$ cat config.mk
export PLATFORM = ihp-sg13g2
export DESIGN_NAME = rx_audio_xfer_sched_flat
export DESIGN_NICKNAME = d
export VERILOG_FILES = /design/src/rtl/rx_audio_xfer_sched_if.sv /design/src/rtl/rx_audio_xfer_sched.sv /design/src/flat_wrapper.sv
export SDC_FILE = /design/constraint.sdc
export NUM_CORES = 1
export LEC_CHECK = 0
export BUFFER_PORTS_ARGS = -buffer_cell sg13g2_buf_4
export CAP_MARGIN = 10
export CORE_MARGIN = 20
export CORE_UTILIZATION = 55
export DETAILED_ROUTE_END_ITERATION = 12
export PLACE_DENSITY = 0.83
export REMOVE_ABC_BUFFERS = 1
export SLEW_MARGIN = 20
export SYNTH_ARGS = -nofsm -noshare
export SYNTH_HDL_FRONTEND = slang
export SYNTH_SLANG_ARGS = --single-unit
$ cat constraint.sdc
create_clock -name cpu_clk -period 2.5 [get_ports cpu_clk]
set_input_delay 0.5 -clock cpu_clk [delete_from_list [all_inputs] [get_ports cpu_clk]]
set_output_delay 0.5 -clock cpu_clk [all_outputs]
set_load 0.01 [all_outputs]
$ cat src/rtl/rx_audio_xfer_sched_if.sv
// Host/producer/memory-facing signals of the rx audio read scheduler.
interface rx_audio_xfer_sched_if;
  logic [15:0] buf_ctr_C;
  logic [7:0]  nrx_samps;
  logic        start_C;
  logic        word_rdy_C;
  logic        get_rx_samp_C;
  logic        busy_C;
  logic        done_C;
  logic [15:0] avail_C;
  logic        overrun_C;
  logic        reset_bufs_C;

  modport master (
    output buf_ctr_C, nrx_samps, start_C, word_rdy_C,
    input  get_rx_samp_C, busy_C, done_C, avail_C, overrun_C, reset_bufs_C
  );

  modport slave (
    input  buf_ctr_C, nrx_samps, start_C, word_rdy_C,
    output get_rx_samp_C, busy_C, done_C, avail_C, overrun_C, reset_bufs_C
  );
endinterface

$ cat src/rtl/rx_audio_xfer_sched.sv
// CPU-domain read scheduler for the shared rx audio sample buffer: one paced burst per request.
// Optional writer-overrun detection and recovery is enabled with `define RX_XFER_OVERRUN_EN.
module rx_audio_xfer_sched #(
  parameter int unsigned CHANS     = 4,
  parameter int unsigned BUF_DEPTH = 8
) (
  input  logic                  cpu_clk,
  input  logic                  reset_C,
  rx_audio_xfer_sched_if.slave  bus
);

  typedef enum logic [2:0] {
    S_IDLE    = 3'd0,
    S_WAIT    = 3'd1,
    S_READ    = 3'd2,
    S_DONE    = 3'd3,
    S_RECOVER = 3'd4
  } state_e;

  state_e      state_q, state_d;
  logic [15:0] rd_ctr_q, rd_ctr_d;
  logic [15:0] rem_q, rem_d;
  logic        overrun_q, overrun_d;
  logic        reset_bufs_q, reset_bufs_d;
  logic [15:0] avail_s;
  logic [15:0] words_s;
  logic        strobe_s;
  logic        ovr_s;

  if ((CHANS == 0) || (BUF_DEPTH == 0)) begin : g_bad_cfg
    $error("rx_audio_xfer_sched: CHANS and BUF_DEPTH must be non-zero");
  end

  // Pending buffers; modular subtraction keeps this right across producer-counter wrap.
  assign avail_s = bus.buf_ctr_C - rd_ctr_q;
  assign words_s = 16'(bus.nrx_samps) * 16'(CHANS * 3) + 16'd4;

`ifdef RX_XFER_OVERRUN_EN
  assign ovr_s = (state_q != S_RECOVER) && (avail_s > 16'(BUF_DEPTH));
`else
  assign ovr_s = 1'b0;
`endif

  // Next-state, counter update and strobe decode.
  always_comb begin
    state_d      = state_q;
    rd_ctr_d     = rd_ctr_q;
    rem_d        = rem_q;
    overrun_d    = overrun_q;
    reset_bufs_d = 1'b0;
    strobe_s     = 1'b0;
    case (state_q)
      S_IDLE: begin
        if (bus.start_C && (bus.nrx_samps != 8'd0)) begin
          rem_d   = words_s;
          state_d = (avail_s != 16'd0) ? S_READ : S_WAIT;
        end else begin
          state_d = S_IDLE;
        end
      end
      S_WAIT: begin
        if (avail_s != 16'd0) begin
          state_d = S_READ;
        end else begin
          state_d = S_WAIT;
        end
      end
      S_READ: begin
        strobe_s = bus.word_rdy_C;
        if (bus.word_rdy_C) begin
          rem_d   = rem_q - 16'd1;
          state_d = (rem_q == 16'd1) ? S_DONE : S_READ;
        end else begin
          state_d = S_READ;
        end
      end
      S_DONE: begin
        rd_ctr_d = rd_ctr_q + 16'd1;
        state_d  = S_IDLE;
      end
      S_RECOVER: begin
        if (bus.buf_ctr_C == 16'd0) begin
          state_d = S_IDLE;
        end else begin
          state_d = S_RECOVER;
        end
      end
      default: begin
        state_d = S_IDLE;
      end
    endcase
    // Overrun wins over everything, including a final strobe heading for DONE.
    if (ovr_s) begin
      state_d      = S_RECOVER;
      reset_bufs_d = 1'b1;
      overrun_d    = 1'b1;
      rd_ctr_d     = 16'd0;
      rem_d        = 16'd0;
    end else begin
      reset_bufs_d = reset_bufs_d;
    end
  end

  // State and counter registers.
  always_ff @(posedge cpu_clk) begin
    if (reset_C) begin
      state_q      <= S_IDLE;
      rd_ctr_q     <= 16'd0;
      rem_q        <= 16'd0;
      overrun_q    <= 1'b0;
      reset_bufs_q <= 1'b0;
    end else begin
      state_q      <= state_d;
      rd_ctr_q     <= rd_ctr_d;
      rem_q        <= rem_d;
      overrun_q    <= overrun_d;
      reset_bufs_q <= reset_bufs_d;
    end
  end

  assign bus.get_rx_samp_C = strobe_s;
  assign bus.busy_C        = (state_q != S_IDLE);
  assign bus.done_C        = (state_q == S_DONE);
  assign bus.avail_C       = avail_s;
  assign bus.overrun_C     = overrun_q;
  assign bus.reset_bufs_C  = reset_bufs_q;

endmodule

$ cat src/flat_wrapper.sv
// flat-port wrapper written by rule: the top's interface ports become plain ports
module rx_audio_xfer_sched_flat 
#(
  parameter int unsigned CHANS     = 4,
  parameter int unsigned BUF_DEPTH = 8
)
  (cpu_clk, reset_C, bus_buf_ctr_C, bus_nrx_samps, bus_start_C, bus_word_rdy_C, bus_get_rx_samp_C, bus_busy_C, bus_done_C, bus_avail_C, bus_overrun_C, bus_reset_bufs_C);
  rx_audio_xfer_sched_if bus_i ();
  input  logic cpu_clk;
  input  logic reset_C;
  input wire logic [$bits(bus_i.buf_ctr_C)-1:0] bus_buf_ctr_C;
  input wire logic [$bits(bus_i.nrx_samps)-1:0] bus_nrx_samps;
  input wire logic [$bits(bus_i.start_C)-1:0] bus_start_C;
  input wire logic [$bits(bus_i.word_rdy_C)-1:0] bus_word_rdy_C;
  output wire logic [$bits(bus_i.get_rx_samp_C)-1:0] bus_get_rx_samp_C;
  output wire logic [$bits(bus_i.busy_C)-1:0] bus_busy_C;
  output wire logic [$bits(bus_i.done_C)-1:0] bus_done_C;
  output wire logic [$bits(bus_i.avail_C)-1:0] bus_avail_C;
  output wire logic [$bits(bus_i.overrun_C)-1:0] bus_overrun_C;
  output wire logic [$bits(bus_i.reset_bufs_C)-1:0] bus_reset_bufs_C;
  assign bus_i.buf_ctr_C = bus_buf_ctr_C;
  assign bus_i.nrx_samps = bus_nrx_samps;
  assign bus_i.start_C = bus_start_C;
  assign bus_i.word_rdy_C = bus_word_rdy_C;
  assign bus_get_rx_samp_C = bus_i.get_rx_samp_C;
  assign bus_busy_C = bus_i.busy_C;
  assign bus_done_C = bus_i.done_C;
  assign bus_avail_C = bus_i.avail_C;
  assign bus_overrun_C = bus_i.overrun_C;
  assign bus_reset_bufs_C = bus_i.reset_bufs_C;
  rx_audio_xfer_sched #(.CHANS(CHANS), .BUF_DEPTH(BUF_DEPTH)) u_core (.cpu_clk(cpu_clk), .reset_C(reset_C), .bus(bus_i));
endmodule
==> results.py, run 1 <==
metrics = {
    "clock_tree": {
        "cts_tree": "done",
        "clock_sinks": 35,
        "cts-root-buf": "buf_4",
        "clk_path_buf_depth": 2,
        "ctsHoldBuffers": 0,
        "path_clk_slew_ps": 40,
        "htreeDepth": 3,
        "cts_made_buffers": 9,
        "clk_latency_ps": 220,
    },
    "global_route": {
        "overflow": 0,
        "antenna_found_initial": 0,
        "grt_pass1_vias": 3287,
        "grt_max_degree": 9,
        "grt_first_pass_wirelength_mm": 19.5,
        "grtUsageTotal_pct": 7.82,
    },
    "timing": {
        "finalCriticalPeriod_ps": 2410,
        "holdWs_ps": 320,
        "setup_viol": 0,
        "slew_viol_final": 0,
        "setup-tns-final_ps": 0,
        "drv_fanout": 0,
        "fin_crit_sh_pct": 96.5,
        "max_freq_ghz": 0.415,
        "tightest_slew_ps": 287,
        "rsz0062_at_grt": "no",
        "fin_skew_ps": 5.12,
        "hold_viol_final": 0,
        "max_slew_margin_pct": 88.6,
    },
    "route": {
        "postRouteAntennaNets": 0,
        "vias_per_cell": 6.11,
        "wirelength_mm": 12.1,
        "drc": 0,
        "dr.first_iter.drc_count": 233,
        "vias": 3440,
        "wl_per_cell_um": 21.6,
        "dr.pass1.iters": 4,
    },
    "logic_synthesis": {
        "seq_area_frac_synth_pct": 28.2,
        "synth_compound_area_share_pct": 14.4,
        "synth_cell_types": 36,
        "synth_warnings": 1,
        "syn_area_mm2": 0.00609,
        "synth-xor-area-share_pct": 11.4,
        "ys_top_cells_by_count": "nor2_1 (51), nand2_1 (40), dfrbpq_1 (35), o21ai_1 (31), xnor2_1 (30)",
        "synth_comb_area_leader": "simple AND/OR/NAND/NOR gates",
        "synth_top_cell_by_area": "dfrbpq_1",
        "yosys-mux-area-fraction_pct": 1.49,
        "synth.area.top_cells": "dfrbpq_1 (28%), xnor2_1 (7.1%), nor2_1 (6.1%)",
        "synth_top_area_share_pct": 28.2,
        "avgSynthCellArea_um2": 12.7,
        "synth-simple-area-share_pct": 36.8,
        "synth_seq_cells": 35,
        "synth_ff_type": "dfrbpq_1",
        "synth_most_common_cell": "nor2_1",
        "synthCells": 481,
    },
    "critical_path": {
        "cp.required_ps": 2000,
        "worstSetupStartpointType": "primary input",
        "crit_type": "in -> out",
        "end_kind": "output port",
        "r2r_cells": 12,
        "cp.arrival_ps": 1910,
        "cp_max_fo": 5,
    },
    "placement": {
        "portBuffers": 46,
        "dpl_cell_area_mm2": 0.00684,
        "gp_congestion": 0.550,
        "dp_hpwl_mm": 10.1,
    },
    "floorplanning": {
        "rows": 27,
        "start_util_pct": 57.0,
        "ios": 49,
        "tap_cells": 0,
        "design.core.area_mm2": 0.0107,
        "die_area_mm2": 0.0211,
        "die_y_um": 145,
        "die_width_um": 145,
    },
    "min_path": {
        "worst_hold_path_type": "reg -> reg",
        "whs_path_depth": 2,
    },
    "finish": {
        "syn_to_final_growth_pct": 15.3,
        "antenna_cells": 0,
        "post-route-util_pct": 65.7,
        "drive_gt1_share_pct": 12.1,
        "final_area_mm2": 0.00702,
        "nets": 588,
    },
    "pwr": {
        "p_leak_nw": 255,
        "power.density_mw_per_mm2": 197,
        "ir_worst_vdd_mv": 1.93,
    },
    "job": {
        "drv_cap": 0,
    },
    "status": {
        "status": "finished, final reports clean",
    },
}
power breakdown:
part	switching [mW]	internal, mW
logic	0.166	0.132
registers	0.0182	0.798
clock network	0.132	0.138
total	0.316	1.07
layer usage:
metal / wire, um / track usage, %
Metal4: 695 / 0.394
Metal2: 6610 / 21.4
Metal3: 4840 / 10.9
Metal5: 5 / 0
worst max-delay path, stage by stage:
cell      delay, ps
buf_4            60
nor2b_1         140
o21ai_1         130
nor4_1          270
nand3_1         280
nand4_1         110
nand3b_1        120
xnor2_1         150
buf_4           140
worst paths after layout:
check,startpoint,endpoint,slack (ps)
setup / recovery,bus_buf_ctr_C[8],bus_avail_C[12],90
hold / removal,u_core.rem_q[11],u_core.rem_q[11],320
setup reg to reg,u_core.rd_ctr_q[5],u_core.state_q[0],380
hold reg to reg,u_core.rem_q[11],u_core.rem_q[11],320
per-stage QoR:
stage | power (mW) | worst slack, ps | cells
final | 1.38 | 88.0 | 563
after global routing | 1.45 | 18.1 | 563
after CTS | 1.39 | 139 | 561
after detailed placement | 1.12 | 109 | 547
after global placement | 1.11 | 111 | 547
after floorplan | 1.00 | 398 | 479
logic make-up (layout without fill, tap and decap cells):
logic type                Yosys count  count (layout)
and+or+nand+nor                   245             245
muxes                               5               5
buffers and inverters              61             108
other                               2              37
xor gates and xnor gates           48              48
DFF                                35              35
AOI/OAI and AO/OA                  85              85
registers in the layout, indices dropped and copies added, names as in the netlist:
signal / flops
u_core.state_q: 3
u_core.rd_ctr_q: 16
u_core.rem_q: 16
layout make-up:
| type | instances | area [um^2] |
|---|---|---|
| repair buffers | 70 | 847 |
| multi-input cells | 383 | 3900 |
| fillers | 591 | 3660 |
| clock buffers | 9 | 131 |
| flip-flops and latches | 35 | 1710 |
| tie cells | 37 | 269 |
| clock inverters | 5 | 27.2 |
| inverters | 24 | 131 |
repair_timing:
action / 4_1_cts / 5_1_grt
endpoints found under the hold margin: 0 / 0
resized for setup: 0 / 2
setup endpoints to repair: 0 / 3
setup buffers: 0 / 2
layout by cell type, fill, tap and decap left out, types with 23 or more instances in the layout:
master,n
nand2_1,40
o21ai_1,31
nand3_1,24
inv_1,29
nor2_1,51
tiehi,35
buf_4,55
a21oi_1,25
nor2b_1,23
xnor2_1,30
dfrbpq_1,35
No activity file was read; power rests on OpenSTA's default activity.
==> inputs of run 2 (changes only) <==
--- a/config.mk
+++ b/config.mk
@@ -7,10 +7,11 @@
 export LEC_CHECK = 0
 export BUFFER_PORTS_ARGS = -buffer_cell sg13g2_buf_4
 export CAP_MARGIN = 10
+export CORE_ASPECT_RATIO = 1.75
 export CORE_MARGIN = 20
-export CORE_UTILIZATION = 55
+export CORE_UTILIZATION = 45
 export DETAILED_ROUTE_END_ITERATION = 12
-export PLACE_DENSITY = 0.83
+export PLACE_DENSITY = 0.7
 export REMOVE_ABC_BUFFERS = 1
 export SLEW_MARGIN = 20
 export SYNTH_ARGS = -nofsm -noshare
==> run 2 against run 1 <==
  * Total power up 11%
  * Maximum frequency down 0.51%
  * Count of clock-buffer cells in the layout unchanged
  * Register-to-register slack worse by 20 ps
  * Via count up 0.64%
  * Clock power up 57%
  * Global-route usage down 0.64 points
  * Worst hold slack worse by 10 ps
  * Combinational power about the same
  * Sequential power about the same
  * Largest cell class unchanged
  * Highest routed layer is now Metal4
==> results.py, run 2 (synthesis results as in run 1) <==
metrics = {
    "timing": {
        "fin_crit_sh_pct": 97.0,
        "max_slew_margin_pct": 87.0,
        "slew_viol_final": 0,
        "setup_slack_ps": 75.5,
        "max_freq_ghz": 0.412,
        "drv_fanout": 0,
        "hold_viol_final": 0,
        "setup-tns-final_ps": 0,
        "rsz0062_at_grt": "yes",
        "finalCriticalPeriod_ps": 2420,
        "tightest_slew_ps": 327,
        "fin_skew_ps": 1.68,
        "setup_viol": 0,
    },
    "floorplanning": {
        "ios": 49,
        "die_width_um": 128,
        "rows": 40,
        "die_y_um": 194,
        "tap_cells": 0,
        "start_util_pct": 46.1,
        "die_area_mm2": 0.0248,
        "design.core.area_mm2": 0.0132,
    },
    "pwr": {
        "p_switching_mw": 0.339,
        "power.density_mw_per_mm2": 216,
        "p_leak_nw": 407,
        "seq_power_share_pct": 53.2,
        "p_sw_share_pct": 22.0,
        "pwr-share-comb_pct": 19.3,
        "intPower_mw": 1.20,
        "clkPwrFrac_pct": 27.5,
        "ir_worst_vdd_mv": 1.92,
        "p_total_mw": 1.54,
    },
    "placement": {
        "dp_hpwl_mm": 10.8,
        "gp_congestion": 0.504,
        "pre_cts_ws_ps": 35.4,
        "portBuffers": 46,
        "dpl_cell_area_mm2": 0.00684,
        "placed_cells": 546,
    },
    "critical_path": {
        "crit_type": "in -> out",
        "end_kind": "output port",
        "cp.required_ps": 2000,
        "cp_max_fo": 6,
        "worstSetupStartpointType": "primary input",
        "cp.arrival_ps": 1920,
    },
    "route": {
        "wirelength_mm": 12.7,
        "vias_per_cell": 6.12,
        "drc": 0,
        "postRouteAntennaNets": 0,
        "dr.first_iter.drc_count": 215,
        "vias": 3462,
        "wl_per_cell_um": 22.5,
        "dr.pass1.iters": 4,
    },
    "finish": {
        "final_area_mm2": 0.00713,
        "nets": 591,
        "final_cells": 566,
        "syn_to_final_growth_pct": 17.0,
        "layout_common_cells": "nor2_1 (51), buf_4 (47), nand2_1 (40)",
        "n_fill_cell": 818,
        "final_common_cell": "nor2_1",
        "largest_registers": "u_core.rd_ctr_q: 16 flops, u_core.rem_q: 16 flops, u_core.state_q: 3 flops",
        "drive_gt1_share_pct": 11.8,
        "antenna_cells": 0,
    },
    "global_route": {
        "grt_pass1_vias": 3188,
        "antenna_found_initial": 0,
        "grt_max_degree": 9,
        "grt_first_pass_wirelength_mm": 20.0,
        "overflow": 0,
        "grtUsageTotal_pct": 7.18,
    },
    "clock_tree": {
        "cts_tree": "done",
        "cts_made_buffers": 9,
        "htreeDepth": 3,
        "clock_sinks": 35,
        "clk_path_buf_depth": 2,
        "path_clk_slew_ps": 30,
        "cts-root-buf": "buf_8",
        "clk_latency_ps": 170,
    },
    "status": {
        "status": "finished, final reports clean",
    },
    "job": {
        "drv_cap": 0,
    },
    "min_path": {
        "worst_hold_path_type": "reg -> reg",
    },
}
[run 2: changes by cell type in the layout (fill, tap and decap cells not counted)]
cell / before / now
buf_1: 21 / 25
buf_4: 55 / 47
buf_8: 0 / 9
buf_2: 3 / 1
[run 2: layout make-up]
class                      instances  area [um^2]  share of cell area, %
clock buffer                       9          212                   2.98
clock inverter                     5         27.2                  0.382
inverter                          24          131                   1.83
multi-input combinational        383         3900                   54.7
sequential                        35         1710                   24.1
tie                               37          269                   3.77
timing repair buffer              73          873                   12.2
[run 2: power by group through the flow]
stage | clock (mW) | combinational [mW] | sequential (mW)
after floorplan | 0 | 0.185 | 0.819
after global placement | 0 | 0.291 | 0.824
after detailed placement | 0 | 0.295 | 0.826
after CTS | 0.434 | 0.296 | 0.819
after global routing | 0.457 | 0.329 | 0.822
final | 0.424 | 0.298 | 0.819
[run 2: path summary, 6_finish.rpt]
path | from | end | slack [ps] | cells after the start
max | bus_buf_ctr_C[1] | bus_avail_C[12] | 80 | 11
min | u_core.rem_q[5] | u_core.rem_q[5] | 310 | 2
max reg2reg | u_core.rd_ctr_q[1] | u_core.state_q[0] | 360 | 11
min reg2reg | u_core.rem_q[5] | u_core.rem_q[5] | 310 | 2
[run 2: what timing repair did]
action	CTS	global route
setup buffers	0	6
setup endpoints to repair	0	5
gates resized for setup	0	0
hold buffers	0	0
[run 2: per-stage QoR]
stage | utilization (%) | hold slack [ps]
after floorplan | - | 280
after global placement | 51.8 | 296
after detailed placement | 51.8 | 304
after CTS | 53.6 | 312
after global routing | 54.0 | 321
final | 54.0 | 310
[run 2: worst max-delay path, stage by stage]
cell	delay [ps]
buf_4	80
nand2b_2	60
a221oi_1	290
o21ai_1	210
buf_1	110
nand3_1	40
buf_4	110
nand4_1	110
nand3b_1	80
xnor2_1	170
buf_4	160
[run 2: layer usage]
| layer | GRT usage, % | routed length (um) |
|---|---|---|
| Metal2 | 21.7 | 7370 |
| Metal3 | 8.20 | 4430 |
| Metal4 | 0.554 | 916 |
| Metal5 | 0 | 0 |
